This run uses the ASAP7 PDK with modified .lib files. The gates' delay, capacitance and power values were changed, so the results differ from those of the original ASAP7. The other PDK files (.lef, .gds, wire RC) are unchanged.

## src/rtl/fetch_stage_if.sv

```systemverilog
// Instruction-memory bus between the fetch stage and the instruction memory.
//   ImemReq    : fetch request valid (driven by the fetch stage)
//   ImemAddr   : fetch address, word aligned (driven by the fetch stage)
//   ImemGnt    : request accepted this cycle (driven by memory)
//   ImemRvalid : response word valid; responses return in request order
//   ImemRdata  : response instruction word
// master = fetch stage side, slave = memory side.
interface fetch_stage_if;
  logic        ImemReq;
  logic [31:0] ImemAddr;
  logic        ImemGnt;
  logic        ImemRvalid;
  logic [31:0] ImemRdata;

  modport master (
    output ImemReq,
    output ImemAddr,
    input  ImemGnt,
    input  ImemRvalid,
    input  ImemRdata
  );

  modport slave (
    input  ImemReq,
    input  ImemAddr,
    output ImemGnt,
    output ImemRvalid,
    output ImemRdata
  );
endinterface

```

## src/rtl/fetch_stage.sv

```systemverilog
// Instruction-fetch front end of the pipelined ARM core.
// Holds PCF, issues in-order requests to a variable-latency instruction
// memory, buffers returned words in a DEPTH-entry prefetch queue and drives
// the F/D pipeline register consumed by decode.
// Ports:
//   clk, reset         : clock, asynchronous active-high reset
//   StallF             : suppress new fetch requests
//   StallD             : hold F/D register, do not pop the queue
//   FlushD             : load a bubble into the F/D register
//   BranchTakenE       : redirect to ALUResultE
//   PCSrcW             : redirect to ResultW (wins over BranchTakenE)
//   imem               : instruction-memory bus (master side)
//   InstrD, PCPlus8D   : decode-stage instruction and its PC + 8
//   ValidD             : InstrD holds a real instruction
module fetch_stage #(
  parameter int          DEPTH    = 4,
  parameter logic [31:0] RESET_PC = 32'h0000_0000
) (
  input  logic               clk,
  input  logic               reset,
  input  logic               StallF,
  input  logic               StallD,
  input  logic               FlushD,
  input  logic               BranchTakenE,
  input  logic        [31:0] ALUResultE,
  input  logic               PCSrcW,
  input  logic        [31:0] ResultW,
  fetch_stage_if.master      imem,
  output logic        [31:0] InstrD,
  output logic        [31:0] PCPlus8D,
  output logic               ValidD
);

  localparam int PW = $clog2(DEPTH);
  localparam int CW = PW + 1;

  function automatic logic [31:0] pcPlus8(input logic [31:0] pc);
    return pc + 32'd8;
  endfunction

  logic [31:0]   pcF;
  logic          epoch;

  // Prefetch queue: returned words with the PC they were fetched from.
  logic [31:0]   instrQ [DEPTH];
  logic [31:0]   pcQ    [DEPTH];
  logic [PW-1:0] qHead;
  logic [PW-1:0] qTail;
  logic [CW-1:0] qCount;

  // In-order tag FIFO, one entry per outstanding request.
  logic          tagQ   [DEPTH];
  logic [31:0]   tagPc  [DEPTH];
  logic [PW-1:0] tHead;
  logic [PW-1:0] tTail;
  logic [CW-1:0] outCnt;

  logic          redirect;
  logic [31:0]   target;
  logic          credit;
  logic          issue;
  logic          rsp;
  logic          epochNext;
  logic          accept;
  logic          fdBubble;
  logic          pop;

  assign redirect = PCSrcW | BranchTakenE;
  // PCSrcW belongs to the older instruction, so its target takes precedence.
  assign target   = PCSrcW ? ResultW : ALUResultE;

  // Queue entries plus in-flight requests never exceed DEPTH, so every
  // response that is kept always finds a free slot.
  assign credit   = ({1'b0, qCount} + {1'b0, outCnt}) < (CW+1)'(DEPTH);

  assign imem.ImemReq  = ~StallF & ~redirect & credit;
  assign imem.ImemAddr = pcF;

  assign issue     = imem.ImemReq & imem.ImemGnt;
  assign rsp       = imem.ImemRvalid & (outCnt != '0);
  assign epochNext = epoch ^ redirect;
  // A word is kept only if it belongs to the current path; anything that
  // returns during a redirect cycle is wrong-path by definition.
  assign accept    = rsp & ~redirect & (tagQ[tHead] == epochNext);

  assign fdBubble  = redirect | FlushD;
  assign pop       = ~fdBubble & ~StallD & (qCount != '0);

  // ---- Fetch control / F/D register boundary ----
  always_ff @(posedge clk or posedge reset) begin
    if (reset) begin
      pcF      <= RESET_PC;
      epoch    <= 1'b0;
      qHead    <= '0;
      qTail    <= '0;
      qCount   <= '0;
      tHead    <= '0;
      tTail    <= '0;
      outCnt   <= '0;
      InstrD   <= 32'h0;
      PCPlus8D <= 32'h0;
      ValidD   <= 1'b0;
    end else begin
      // Outstanding requests keep draining across redirects as stale words.
      if (issue) tTail <= tTail + PW'(1);
      if (rsp)   tHead <= tHead + PW'(1);
      outCnt <= outCnt + CW'(issue) - CW'(rsp);

      if (redirect) begin
        pcF    <= target;
        epoch  <= ~epoch;
        qHead  <= qTail;
        qCount <= '0;
      end else begin
        if (issue)  pcF   <= pcF + 32'd4;
        if (accept) qTail <= qTail + PW'(1);
        if (pop)    qHead <= qHead + PW'(1);
        qCount <= qCount + CW'(accept) - CW'(pop);
      end

      // Bubble keeps PCPlus8D so R15 reads stay stable across bubbles.
      if (fdBubble) begin
        InstrD <= 32'h0;
        ValidD <= 1'b0;
      end else if (!StallD) begin
        if (qCount != '0) begin
          InstrD   <= instrQ[qHead];
          PCPlus8D <= pcPlus8(pcQ[qHead]);
          ValidD   <= 1'b1;
        end else begin
          InstrD <= 32'h0;
          ValidD <= 1'b0;
        end
      end
    end
  end

  // ---- Queue / tag storage ----
  always_ff @(posedge clk) begin
    if (issue) begin
      tagQ[tTail]  <= epoch;
      tagPc[tTail] <= pcF;
    end
    if (accept) begin
      instrQ[qTail] <= imem.ImemRdata;
      pcQ[qTail]    <= tagPc[tHead];
    end
  end

endmodule

```

## src/flat_wrapper.sv

```systemverilog
// flat-port wrapper written by rule: the top's interface ports become plain ports
module fetch_stage_flat 
#(
  parameter int          DEPTH    = 4,
  parameter logic [31:0] RESET_PC = 32'h0000_0000
)
  (clk, reset, StallF, StallD, FlushD, BranchTakenE, ALUResultE, PCSrcW, ResultW, InstrD, PCPlus8D, ValidD, imem_ImemReq, imem_ImemAddr, imem_ImemGnt, imem_ImemRvalid, imem_ImemRdata);
  fetch_stage_if imem_i ();
  input  logic clk;
  input  logic reset;
  input  logic StallF;
  input  logic StallD;
  input  logic FlushD;
  input  logic BranchTakenE;
  input  logic        [31:0] ALUResultE;
  input  logic PCSrcW;
  input  logic        [31:0] ResultW;
  output logic        [31:0] InstrD;
  output logic        [31:0] PCPlus8D;
  output logic ValidD;
  output wire logic [$bits(imem_i.ImemReq)-1:0] imem_ImemReq;
  output wire logic [$bits(imem_i.ImemAddr)-1:0] imem_ImemAddr;
  input wire logic [$bits(imem_i.ImemGnt)-1:0] imem_ImemGnt;
  input wire logic [$bits(imem_i.ImemRvalid)-1:0] imem_ImemRvalid;
  input wire logic [$bits(imem_i.ImemRdata)-1:0] imem_ImemRdata;
  assign imem_ImemReq = imem_i.ImemReq;
  assign imem_ImemAddr = imem_i.ImemAddr;
  assign imem_i.ImemGnt = imem_ImemGnt;
  assign imem_i.ImemRvalid = imem_ImemRvalid;
  assign imem_i.ImemRdata = imem_ImemRdata;
  fetch_stage #(.DEPTH(DEPTH), .RESET_PC(RESET_PC)) u_core (.clk(clk), .reset(reset), .StallF(StallF), .StallD(StallD), .FlushD(FlushD), .BranchTakenE(BranchTakenE), .ALUResultE(ALUResultE), .PCSrcW(PCSrcW), .ResultW(ResultW), .imem(imem_i), .InstrD(InstrD), .PCPlus8D(PCPlus8D), .ValidD(ValidD));
endmodule
```

## config.mk

```make
export PLATFORM = asap7
export DESIGN_NAME = fetch_stage_flat
export DESIGN_NICKNAME = d
export VERILOG_FILES = /design/src/rtl/fetch_stage_if.sv /design/src/rtl/fetch_stage.sv /design/src/flat_wrapper.sv
export SDC_FILE = /design/constraint.sdc
export NUM_CORES = 1
export LEC_CHECK = 0
export BC_NLDM_LIB_FILES = /design/modified/asap7sc7p5t_AO_RVT_FF_nldm_211120.lib /design/modified/asap7sc7p5t_INVBUF_RVT_FF_nldm_220122.lib /design/modified/asap7sc7p5t_OA_RVT_FF_nldm_211120.lib /design/modified/asap7sc7p5t_SIMPLE_RVT_FF_nldm_211120.lib /design/modified/asap7sc7p5t_SEQ_RVT_FF_nldm_220123.lib
export BUFFER_PORTS_ARGS = -buffer_cell BUFx2_ASAP7_75t_R
export CAP_MARGIN = 20
export CORE_MARGIN = 1
export CORE_UTILIZATION = 25
export CORNER = BC
export CTS_CLUSTER_SIZE = 20
export DETAILED_ROUTE_END_ITERATION = 10
export SYNTH_ARGS = -nofsm -noshare
export SYNTH_HDL_FRONTEND = slang
export SYNTH_SLANG_ARGS = --single-unit
```

## constraint.sdc

```tcl
# times in ps, capacitances in fF
create_clock -name clk -period 350 [get_ports clk]
set_input_delay 17.5 -clock clk [delete_from_list [all_inputs] [get_ports clk]]
set_output_delay 17.5 -clock clk [all_outputs]
set_load 10 [all_outputs]
```

## asap7_excerpts/config.mk

```make
# Some lines of asap7/config.mk
# The design's config.mk overrides what is set with ?=.
export DONT_USE_CELLS          = *x1p*_ASAP7* *xp*_ASAP7*
export DONT_USE_CELLS          += SDF* ICG*
export PLACE_DENSITY ?= 0.60
export MIN_ROUTING_LAYER       ?= M2
export MIN_CLK_ROUTING_LAYER   ?= M4
export MAX_ROUTING_LAYER       ?= M7
```

## asap7_excerpts/tech.lef

```lef
# Some lines of asap7/lef/asap7_tech_1x_201209.lef
LAYER M2
  TYPE ROUTING ;
  DIRECTION HORIZONTAL ;
  WIDTH 0.018 ;
  PITCH 0.045 0.036 ;
END M2
LAYER M3
  TYPE ROUTING ;
  DIRECTION VERTICAL ;
  PITCH 0.036 ;
  WIDTH 0.018 ;
END M3
LAYER M4
  TYPE ROUTING ;
  DIRECTION HORIZONTAL ;
  PITCH 0.048 ;
  WIDTH 0.024 ;
END M4
LAYER M5
  TYPE ROUTING ;
  DIRECTION VERTICAL ;
  PITCH 0.048 ;
  WIDTH 0.024 ;
END M5
LAYER M6
  TYPE ROUTING ;
  DIRECTION HORIZONTAL ;
  PITCH 0.064 ;
  WIDTH 0.032 ;
END M6
LAYER M7
  TYPE ROUTING ;
  DIRECTION VERTICAL ;
  PITCH 0.064 ;
  WIDTH 0.032 ;
  TYPE ROUTING ;
  DIRECTION VERTICAL ;
END M7
# Some lines of asap7/lef/asap7sc7p5t_28_R_1x_220121a.lef
SITE asap7sc7p5t
  CLASS CORE ;
  SIZE 0.054 BY 0.270 ;
END asap7sc7p5t
```

## asap7_excerpts/setRC.tcl

```tcl
# Some lines of asap7/setRC.tcl
# kohm/um and fF/um, for estimates until the routed wires are extracted.
set_layer_rc -layer M2 -resistance 4.62311E-02 -capacitance 1.84542E-01
set_layer_rc -layer M3 -resistance 3.63251E-02 -capacitance 1.53955E-01
set_layer_rc -layer M4 -resistance 2.03083E-02 -capacitance 1.89434E-01
set_layer_rc -layer M5 -resistance 1.93005E-02 -capacitance 1.71593E-01
set_layer_rc -layer M6 -resistance 1.18619E-02 -capacitance 1.76146E-01
set_layer_rc -layer M7 -resistance 1.25311E-02 -capacitance 1.47030E-01
set_wire_rc -signal -resistance 3.23151E-02 -capacitance 1.73323E-01
set_wire_rc -clock -resistance 5.13971E-02 -capacitance 1.44549E-01
```

## asap7_excerpts/modified/cells.lib

```liberty
/* modified .lib: these are not the original PDK's values */
/* Excerpt of the modified library that the flow read. It holds, for a selection of cell families,
   the type with the most instances after synthesis. Some cells of the worst setup path after
   synthesis are included. Delay tables are given for some arcs of that path, cut to the rows and
   columns near its slews and loads. Where several tables fit an arc's edges, the slowest sets its
   delay; tables that set no delay on this path are left out. The other tables are samples, cut to
   their first index points. All files have the units and conditions of the first. Everything else
   is left out. */
/* /design/modified/asap7sc7p5t_AO_RVT_FF_nldm_211120.lib (modified) */
library (asap7sc7p5t_AO_RVT_FF_nldm_211120) {
  delay_model : table_lookup;
  capacitive_load_unit (1,ff);
  leakage_power_unit : "1pW";
  time_unit : "1ps";
  voltage_unit : "1V";
  nom_voltage : 0.77;
  lu_table_template (delay_template_7x7_x1) {
    variable_1 : input_net_transition;
    variable_2 : total_output_net_capacitance;
  }
  cell (AO21x1_ASAP7_75t_R) {
    area : 0.08748;
    leakage_power () {
      value : 72.1733;
    }
    pin (Y) {
      direction : output;
      function : "(A1 * A2) + (B)";
    }
    pin (A1) {
      direction : input;
      capacitance : 0.725409;
    }
    pin (A2) {
      direction : input;
      capacitance : 0.741982;
    }
    pin (B) {
      direction : input;
      capacitance : 0.742322;
    }
  }
  cell (AO21x2_ASAP7_75t_R) {
    area : 0.10206;
    pin (Y) {
      direction : output;
      function : "(A1 * A2) + (B)";
      timing () {
        related_pin : "B";
        timing_sense : positive_unate;
        timing_type : combinational;
        when : "(!A1 * A2)";
        cell_fall (delay_template_7x7_x1) {
          index_1 ("5, 10, 20");
          index_2 ("1.44, 2.88");
          values ( \
            "12.1796, 13.8435", \
            "12.9347, 14.6044", \
            "14.4418, 16.1" \
          );
        }
      }
    }
    pin (A1) {
      direction : input;
      capacitance : 0.724973;
    }
    pin (A2) {
      direction : input;
      capacitance : 0.743603;
    }
    pin (B) {
      direction : input;
      capacitance : 0.743899;
    }
  }
}
/* /design/modified/asap7sc7p5t_INVBUF_RVT_FF_nldm_220122.lib (modified) */
library (asap7sc7p5t_INVBUF_RVT_FF_nldm_211120) {
  lu_table_template (delay_template_7x7_x1) {
    variable_1 : input_net_transition;
    variable_2 : total_output_net_capacitance;
  }
  cell (BUFx2_ASAP7_75t_R) {
    area : 0.0729;
    leakage_power () {
      value : 51.3174;
    }
    pin (Y) {
      direction : output;
      function : "A";
    }
    pin (A) {
      direction : input;
      capacitance : 0.519338;
    }
  }
  cell (BUFx3_ASAP7_75t_R) {
    area : 0.08748;
    pin (Y) {
      direction : output;
      function : "A";
      timing () {
        related_pin : "A";
        timing_sense : positive_unate;
        timing_type : combinational;
        cell_fall (delay_template_7x7_x1) {
          index_1 ("5, 10");
          index_2 ("2.88, 5.76");
          values ( \
            "7.58214, 9.07615", \
            "8.47044, 9.96072" \
          );
        }
      }
    }
    pin (A) {
      direction : input;
      capacitance : 0.624162;
    }
  }
  cell (INVx1_ASAP7_75t_R) {
    area : 0.04374;
    leakage_power () {
      value : 20.5482;
    }
    pin (Y) {
      direction : output;
      function : "!A";
      timing () {
        related_pin : "A";
        timing_sense : negative_unate;
        timing_type : combinational;
        cell_rise (delay_template_7x7_x1) {
          index_1 ("5, 10");
          index_2 ("0.72, 1.44");
          values ( \
            "4.01549, 5.54232", \
            "5.15819, 6.84248" \
          );
        }
      }
    }
    pin (A) {
      direction : input;
      capacitance : 0.731576;
    }
  }
}
/* /design/modified/asap7sc7p5t_OA_RVT_FF_nldm_211120.lib (modified) */
library (asap7sc7p5t_OA_RVT_FF_nldm_211120) {
  lu_table_template (delay_template_7x7_x1) {
    variable_1 : input_net_transition;
    variable_2 : total_output_net_capacitance;
  }
  power_lut_template (power_template_7x7_x1) {
    variable_1 : input_transition_time;
    variable_2 : total_output_net_capacitance;
  }
  cell (OA21x2_ASAP7_75t_R) {
    area : 0.10206;
    leakage_power () {
      value : 114.841;
    }
    pin (Y) {
      direction : output;
      function : "(A1 * B) + (A2 * B)";
      timing () {
        related_pin : "A1";
        timing_sense : positive_unate;
        timing_type : combinational;
        cell_rise (delay_template_7x7_x1) {
          index_1 ("5, 10");
          index_2 ("1.44, 2.88, 5.76");
          values ( \
            "9.31026, 10.8166, 13.397", \
            "10.1802, 11.687, 14.2653" \
          );
        }
      }
      internal_power () {
        related_pin : "B";
        when : "(!A1 * A2)";
        rise_power (power_template_7x7_x1) {
          index_1 ("5, 10");
          index_2 ("1.44, 2.88, 5.76");
          values ( \
            "0.278586, 0.291478, 0.305845", \
            "0.271016, 0.283053, 0.298183" \
          );
        }
      }
    }
    pin (A1) {
      direction : input;
      capacitance : 0.562705;
    }
    pin (A2) {
      direction : input;
      capacitance : 0.590126;
    }
    pin (B) {
      direction : input;
      capacitance : 0.579052;
    }
  }
}
/* /design/modified/asap7sc7p5t_SIMPLE_RVT_FF_nldm_211120.lib (modified) */
library (asap7sc7p5t_SIMPLE_RVT_FF_nldm_250407) {
  lu_table_template (delay_template_7x7) {
    variable_1 : input_net_transition;
    variable_2 : total_output_net_capacitance;
  }
  power_lut_template (power_template_7x7) {
    variable_1 : input_transition_time;
    variable_2 : total_output_net_capacitance;
  }
  cell (AND2x2_ASAP7_75t_R) {
    area : 0.08748;
    cell_leakage_power : 94.1312;
    leakage_power () {
      value : 94.1312;
    }
    pin (Y) {
      direction : output;
      function : "(A * B)";
      timing () {
        related_pin : "A";
        timing_sense : positive_unate;
        timing_type : combinational;
        cell_rise (delay_template_7x7) {
          index_1 ("5, 10");
          index_2 ("1.44, 2.88");
          values ( \
            "9.23567, 10.8171", \
            "9.85213, 11.432" \
          );
        }
      }
    }
    pin (A) {
      direction : input;
      capacitance : 0.63339;
    }
    pin (B) {
      direction : input;
      capacitance : 0.646252;
    }
  }
  cell (FAx1_ASAP7_75t_R) {
    area : 0.20412;
    cell_leakage_power : 78.5322;
    leakage_power () {
      value : 78.5322;
    }
    pin (CON) {
      direction : output;
      function : "(!A * !B) + (!A * !CI) + (!B * !CI)";
      timing () {
        related_pin : "A";
        timing_sense : negative_unate;
        timing_type : combinational;
        cell_rise (delay_template_7x7) {
          index_1 ("5, 10, 20");
          index_2 ("0.72, 1.44");
          values ( \
            "10.5346, 13.3695", \
            "11.5503, 14.3948", \
            "13.4084, 16.2527" \
          );
        }
      }
    }
    pin (SN) {
      direction : output;
      function : "(A * B * !CI) + (A * !B * CI) + (!A * B * CI) + (!A * !B * !CI)";
    }
    pin (A) {
      direction : input;
      capacitance : 2.18631;
    }
    pin (B) {
      direction : input;
      capacitance : 2.39892;
    }
    pin (CI) {
      direction : input;
      capacitance : 1.76688;
    }
  }
  cell (NAND2x1_ASAP7_75t_R) {
    area : 0.08748;
    cell_leakage_power : 37.9719;
    leakage_power () {
      value : 37.9719;
    }
    pin (Y) {
      direction : output;
      function : "(!A) + (!B)";
      timing () {
        related_pin : "A";
        timing_sense : negative_unate;
        timing_type : combinational;
        cell_rise (delay_template_7x7) {
          index_1 ("5, 10, 20");
          index_2 ("0.72, 1.44");
          values ( \
            "5.27336, 6.6349", \
            "6.38791, 7.75758", \
            "8.36012, 9.98981" \
          );
        }
      }
      internal_power () {
        related_pin : "B";
        rise_power (power_template_7x7) {
          index_1 ("5, 10");
          index_2 ("0.72, 1.44, 2.88");
          values ( \
            "0.31079, 0.339794, 0.366332", \
            "0.283459, 0.308623, 0.337892" \
          );
        }
      }
    }
    pin (A) {
      direction : input;
      capacitance : 1.38109;
    }
    pin (B) {
      direction : input;
      capacitance : 1.3831;
    }
  }
  cell (NOR2x1_ASAP7_75t_R) {
    area : 0.08748;
    cell_leakage_power : 23.3952;
    leakage_power () {
      value : 23.3952;
    }
    pin (Y) {
      direction : output;
      function : "(!A * !B)";
      timing () {
        related_pin : "A";
        timing_sense : negative_unate;
        timing_type : combinational;
        cell_rise (delay_template_7x7) {
          index_1 ("5, 10, 20");
          index_2 ("0.72, 1.44, 2.88");
          values ( \
            "4.1873, 5.35312, 7.6333", \
            "4.93943, 6.14246, 8.43404", \
            "5.90842, 7.34275, 9.88908" \
          );
        }
      }
    }
    pin (A) {
      direction : input;
      capacitance : 1.1657;
    }
    pin (B) {
      direction : input;
      capacitance : 1.18148;
    }
  }
  cell (OR2x2_ASAP7_75t_R) {
    area : 0.08748;
    cell_leakage_power : 72.6233;
    leakage_power () {
      value : 72.6233;
    }
    pin (Y) {
      direction : output;
      function : "(A) + (B)";
    }
    pin (A) {
      direction : input;
      capacitance : 0.539672;
    }
    pin (B) {
      direction : input;
      capacitance : 0.537719;
    }
  }
  cell (OR4x1_ASAP7_75t_R) {
    area : 0.10206;
    pin (Y) {
      direction : output;
      function : "(A) + (B) + (C) + (D)";
      timing () {
        related_pin : "D";
        timing_sense : positive_unate;
        timing_type : combinational;
        cell_fall (delay_template_7x7) {
          index_1 ("5, 10, 20");
          index_2 ("1.44, 2.88, 5.76");
          values ( \
            "16.7295, 19.5066, 24.1816", \
            "17.1973, 19.9715, 24.646", \
            "18.0906, 20.8647, 25.5307" \
          );
        }
      }
    }
    pin (A) {
      direction : input;
      capacitance : 0.617514;
    }
    pin (B) {
      direction : input;
      capacitance : 0.576826;
    }
    pin (C) {
      direction : input;
      capacitance : 0.575594;
    }
    pin (D) {
      direction : input;
      capacitance : 0.592616;
    }
  }
  cell (TIEHIx1_ASAP7_75t_R) {
    area : 0.04374;
    cell_leakage_power : 0.501611;
    leakage_power () {
      value : 0.501611;
    }
    pin (H) {
      direction : output;
      function : "1";
    }
  }
  cell (XNOR2x2_ASAP7_75t_R) {
    area : 0.16038;
    cell_leakage_power : 104.968;
    leakage_power () {
      value : 104.968;
    }
    pin (Y) {
      direction : output;
      function : "(A * B) + (!A * !B)";
      timing () {
        related_pin : "A";
        timing_sense : non_unate;
        timing_type : combinational;
        cell_rise (delay_template_7x7) {
          index_1 ("5, 10");
          index_2 ("1.44, 2.88, 5.76");
          values ( \
            "15.9662, 17.7121, 20.8466", \
            "16.8558, 18.6059, 21.7373" \
          );
        }
      }
    }
    pin (A) {
      direction : input;
      capacitance : 1.08224;
    }
    pin (B) {
      direction : input;
      capacitance : 1.01434;
    }
  }
}
/* /design/modified/asap7sc7p5t_SEQ_RVT_FF_nldm_220123.lib (modified) */
library (asap7sc7p5t_SEQ_RVT_FF_nldm_220123) {
  lu_table_template (delay_template_7x7) {
    variable_1 : input_net_transition;
    variable_2 : total_output_net_capacitance;
  }
  power_lut_template (passive_power_template_7x1) {
    variable_1 : input_transition_time;
  }
  cell (DFFASRHQNx1_ASAP7_75t_R) {
    area : 0.37908;
    pin (QN) {
      direction : output;
      function : "IQN";
      timing () {
        related_pin : "CLK";
        timing_sense : non_unate;
        timing_type : rising_edge;
        cell_fall (delay_template_7x7) {
          index_1 ("5, 10, 20");
          index_2 ("2.88, 5.76");
          values ( \
            "39.7431, 47.9314", \
            "41.0503, 49.2362", \
            "43.4342, 51.6205" \
          );
        }
      }
    }
    pin (CLK) {
      direction : input;
      capacitance : 0.503152;
    }
    pin (D) {
      direction : input;
      capacitance : 0.623429;
    }
    pin (RESETN) {
      direction : input;
      capacitance : 0.802909;
    }
    pin (SETN) {
      direction : input;
      capacitance : 1.16446;
    }
    ff (IQN,IQNN) {
      clear : "!SETN";
      clocked_on : "CLK";
      next_state : "!D";
      preset : "!RESETN";
    }
  }
  cell (DFFHQNx1_ASAP7_75t_R) {
    area : 0.2916;
    leakage_power () {
      value : 90.4188;
    }
    pin (QN) {
      direction : output;
      function : "IQN";
    }
    pin (CLK) {
      direction : input;
      capacitance : 0.52201;
      internal_power () {
        when : "(!D * !QN)";
        fall_power (passive_power_template_7x1) {
          index_1 ("5, 10");
          values ( \
            "0.861327, 0.854374" \
          );
        }
      }
    }
    pin (D) {
      direction : input;
      capacitance : 0.62135;
    }
    ff (IQN,IQNN) {
      clocked_on : "CLK";
      next_state : "!D";
    }
  }
}
```

(results with the modified .lib)
---- Cells and area after synthesis, for the excerpt's cell types ----
cells by type
  library cell      count  area of all instances (um^2)
  NAND2x1           478    41.815
  OA21x2            434    44.294
  DFFHQNx1          388    113.141
  INVx1             228    9.973
  AO21x1            198    17.321
  BUFx2             198    14.434
  AND2x2            138    12.072
  DFFASRHQNx1       112    42.457
  OR2x2             58     5.074
  NOR2x1            56     4.899
  XNOR2x2           30     4.811
  BUFx3             10     0.875
  OR4x1             9      0.919
  FAx1              2      0.408
  AO21x2            1      0.102
  TIEHIx1           1      0.044
  other types (27)  302    38.477
  total             2643   351.116

---- Cell delays on the worst setup path before layout ----
Ideal clock, no wire load.
start of the path
  path type ............................... register to register
  clock arrival at the launching flip-flop .. 0.0 ps
arcs
  library cell  arc        edges         input slew (ps)  fanout  load (fF)  arc delay (ps)  output arrival (ps)
  DFFASRHQNx1   CLK -> QN  rise -> fall  0.0              5       4.41       42.8            42.8
  OR3x1         C -> Y     fall -> fall  29.0             3       1.76       16.0            58.8
  OR5x1         D -> Y     fall -> fall  8.2              1       0.62       18.4            77.2
  BUFx3         A -> Y     fall -> fall  6.5              6       4.67       8.8             85.9
  OR4x1         D -> Y     fall -> fall  6.1              7       3.97       21.4            107.3
  OR4x1         D -> Y     fall -> fall  15.2             2       1.71       18.2            125.5
  OR5x1         E -> Y     fall -> fall  8.8              3       2.06       22.1            147.6
  AO32x1        A2 -> Y    fall -> fall  11.0             1       0.74       14.5            162.2
  AO21x2        B -> Y     fall -> fall  5.9              1       0.62       11.4            173.5
at the end point
  arrival time ............................ 173.5 ps
  required time ........................... 345.8 ps
  slack ................................... 172.3 ps

(results with the modified .lib)
==> run summary <==
The areal power density over the cells came out at 30700 mW/mm^2. The row count is 138. The synthesized flop and latch total is 500. In the synthesized netlist the dominant register cell turns out to be DFFHQNx1_ASAP7_75t_R. By area the synthesized netlist is led by DFFHQNx1_ASAP7_75t_R (32%), OA21x2_ASAP7_75t_R (13%), DFFASRHQNx1_ASAP7_75t_R (12%). Including well taps, the total number of placed cells is 3131. The max-capacitance violation count is 0. The remaining number of nets flagged by the antenna check after routing came out at 0. The effective utilization at floorplan came out at 0.252.

The first-pass iteration count of the detailed router came out at 4. On the critical path, the stage with the largest delay is an instance of OR3x2_ASAP7_75t_R. The detail-routed via count per cell is 6.82. In this run the tool buffered the top-level ports with 202 buffer cells. After the first detailed-routing iteration, the DRC count stood at 378. The count of vias placed by the detailed router came out at 24100. The die is 39.5 um tall. The placement-stage cell area is 369 um^2. The distinct cell type count after synthesis is 43. The worst min-delay path class is in -> reg. The die covers 0.00156 mm^2.

Among the stages of the critical path, the cell type that occurs most often is BUFx3_ASAP7_75t_R. TritonCTS built the clock tree. For this design the top-level I/O count stands at 203. STA classifies the critical path endpoint as a register. Clock skew on the completed layout was measured at 7.46 ps. The cell taking the most area after synthesis is DFFHQNx1_ASAP7_75t_R. After synthesis the cells add up to 351 um^2. Setup repair after global routing left no endpoint under its margin. The total count of max-transition violations in the final report came out at 0.

The final hold violation count came out at 0. The post-cts sizing count came out at 0. The sum of negative setup slack is 0 ps.

The horizontal die dimension came out at 39.5 um. The detailed-placement wirelength estimate came out at 5110 um. Entering global routing, the biggest net connects 109 pins. The critical path is of the reg -> reg type. The final instance area came out at 407 um^2. The number of global-route vias before repair came out at 21700. The synthesis warning total came out at 1. The number of buffers inserted by hold repair at cts came out at 350. The required time of the critical path is 385 ps. The worst-case IR drop observed on VDD is 9720 uV.

The data arrival time at the worst-slack endpoint is 299 ps. The ratio of final minimum period to clock period came out at 0.755. The share of synthesized area in the top cell type comes to 0.322. The transition time at the pin with the least slew margin came out at 233 ps. The final estimated routing congestion in global placement came out at 0.531. The signal on the critical path passes through BUFx3 -> INVx1 -> BUFx3 -> OA211x2 -> OA21x2 -> OR5x1 -> OR3x2 -> BUFx3 -> NAND2x1 -> OA21x2 -> BUFx2. Counting flops with an async set or reset pin after synthesis yields a share of 0.224. The clock passes through at most 3 buffers. The clock tree root buffer cell is BUFx8_ASAP7_75t_R. The area of the multi-input gates is 170 um^2. The filler cells instantiated in the layout total 6178. The core region is 0.00139 mm^2. The minimum clock period is 264 ps. The total length of routed wires is 7790 um.

The number of CTS-inserted buffers came out at 31. The mean cell area of the mapped netlist came out at 0.133 um^2. For this run, the top clock speed supported by timing is 3.78 GHz. After detailed routing, the number of remaining DRC violations is 0. The antenna diode count came out at 0. The worst-skew pair later-pin latency is 45 ps. The number of sinks on the clock net is 500. The clock-pin slew reported for the worst setup and hold paths after clock tree synthesis came out at 9 ps. The post-synthesis to final-layout area growth is 16.0%. In the layout the commonest cells are BUFx2_ASAP7_75t_R (559), NAND2x1_ASAP7_75t_R (478), OA21x2_ASAP7_75t_R (434), DFFHQNx1_ASAP7_75t_R (388), INVx1_ASAP7_75t_R (228).

The total global routing overflow is 0. The flow ran to the end, and the final reports show no timing, DRC or antenna violations. The average routed wire per standard cell came out at 2.20 um. The stage delay of the slowest cell on the critical path came out at 42 ps.

The library cell used most frequently in the layout, excluding fill and tap cells, is BUFx2_ASAP7_75t_R. The maximum fanout along the worst path is 40. The startpoint type of the worst setup path is a register. After the last flow step, the layout net total stands at 3275. Summing all flip-flop and latch instances after layout gives 156 um^2.

Of the synthesized area, sequential elements account for 0.443. The number of cells in the finished layout apart from fillers is 3537. Measured against its own limit, the worst slew margin works out to 0.273. The first-pass GRT wire length came out at 11900 um. The post-CTS setup buffer count is 0. In this run the number of H-tree levels came out at 1. The post-synthesis instance total is 2643. The number of setup violations in the final report came out at 0. In this run the static leakage power is 172 nW. Across every metal layer, demand over resource in global routing totals 0.0586. The fraction of final layout cells with drive strength greater than 1 is 0.451.
## critical path: cells and delay by family (launching register included)
| kind | cells | cell delay [ps] |
|---|---|---|
| AO/OA/AOI/OAI | 3 | 40 |
| flip-flops | 1 | 32 |
| AND/OR/NAND/NOR | 3 | 83 |
| buffers and inverters | 5 | 70 |
## layout make-up
cell class                      count  area share
Clock buffer                       46      0.0270
Tap cell                          346      0.0248
Inverter                          229      0.0247
Sequential cell                   500       0.382
Timing Repair Buffer              594       0.110
Clock inverter                     10     0.00354
Multi-Input combinational cell   1700       0.416
Tie cell                          112      0.0120
## routing by layer
layer,wire length (um),track usage,part of all wire,up-vias
M7,0,0,0,-
M1,-,-,-,9606
M2,3530,0.150,0.45,13500
M6,0,0,0,0
M3,3540,0.112,0.45,917
M5,150,0.00826,0.019,0
M4,563,0.0151,0.072,120
## synth_stat cells (22+ instances only)
cell / n
AND2x2_ASAP7_75t_R: 138
AND3x1_ASAP7_75t_R: 23
AO21x1_ASAP7_75t_R: 198
BUFx2_ASAP7_75t_R: 198
DFFASRHQNx1_ASAP7_75t_R: 112
DFFHQNx1_ASAP7_75t_R: 388
INVx1_ASAP7_75t_R: 228
NAND2x1_ASAP7_75t_R: 478
NOR2x1_ASAP7_75t_R: 56
OA211x2_ASAP7_75t_R: 83
OA21x2_ASAP7_75t_R: 434
OAI21x1_ASAP7_75t_R: 22
OAI22x1_ASAP7_75t_R: 32
OR2x2_ASAP7_75t_R: 58
OR3x1_ASAP7_75t_R: 27
XNOR2x2_ASAP7_75t_R: 30
## flip-flops by register name, summed over array words and instances (netlist names)
name and flops:
u_core.imem.ImemAddr 32, u_core.tagQ 4, u_core.tHead 2, u_core.qTail 2
u_core.instrQ 128, u_core.tTail 2, u_core.qHead 2, u_core.ValidD 1
u_core.epoch 1, u_core.InstrD 32, u_core.pcQ 128, u_core.qCount 3
u_core.outCnt 3, u_core.tagPc 128, u_core.PCPlus8D 32
## where the power goes
group          internal (W)  switching [W]
combinational       0.00326        0.00214
sequential          0.00418       0.000676
clock               0.00143       0.000807
## final timing paths
check,startpoint,end,slack [ps],depth (start not counted)
setup / recovery,u_core.tHead[1]$_DFFE_PP0P_,u_core.instrQ[1][19]$_DFFE_PP_,86,11
hold / removal,imem_ImemRvalid,u_core.tHead[0]$_DFFE_PP0P_,6,5
setup reg to reg,u_core.tHead[1]$_DFFE_PP0P_,u_core.instrQ[1][19]$_DFFE_PP_,86,11
hold reg to reg,u_core.tagQ[1]$_DFFE_PP_,u_core.tagQ[1]$_DFFE_PP_,30,1
max in group asynchronous,reset,u_core.imem.ImemAddr[18]$_DFFE_PP0P_,282,6
min in group asynchronous,reset,u_core.InstrD[2]$_DFFE_PP0P_,8,5
## cell families (layout without fill, tap and decap cells)
kind of cell,count (synthesis),count (layout),share of synthesized area
AO/OA/AOI/OAI,847,847,0.259
XOR/XNOR,38,38,0.0174
buffers and inverters,442,879,0.0740
adder cells (fa/ha/maj),3,3,0.00154
flip-flops,500,500,0.443
AND/OR/NAND/NOR,812,812,0.205
other,1,112,0.000125
## through the flow
| step | total power, W | hold slack [ps] | setup WS (ps) | utilization |
|---|---|---|---|---|
| 2_1_floorplan | 0.00966 | 17.5 | 170 | - |
| 3_3_place_gp | 0.0100 | 23.7 | 95.2 | 0.265 |
| 3_5_place_dp | 0.0101 | 23.7 | 94.7 | 0.265 |
| 4_1_cts | 0.0125 | 0.148 | 94.6 | 0.292 |
| 5_1_grt | 0.0128 | 1.90 | 74.9 | 0.292 |
| 6_report | 0.0125 | 6.03 | 85.8 | 0.292 |
No activity file was read; power rests on OpenSTA's default activity.
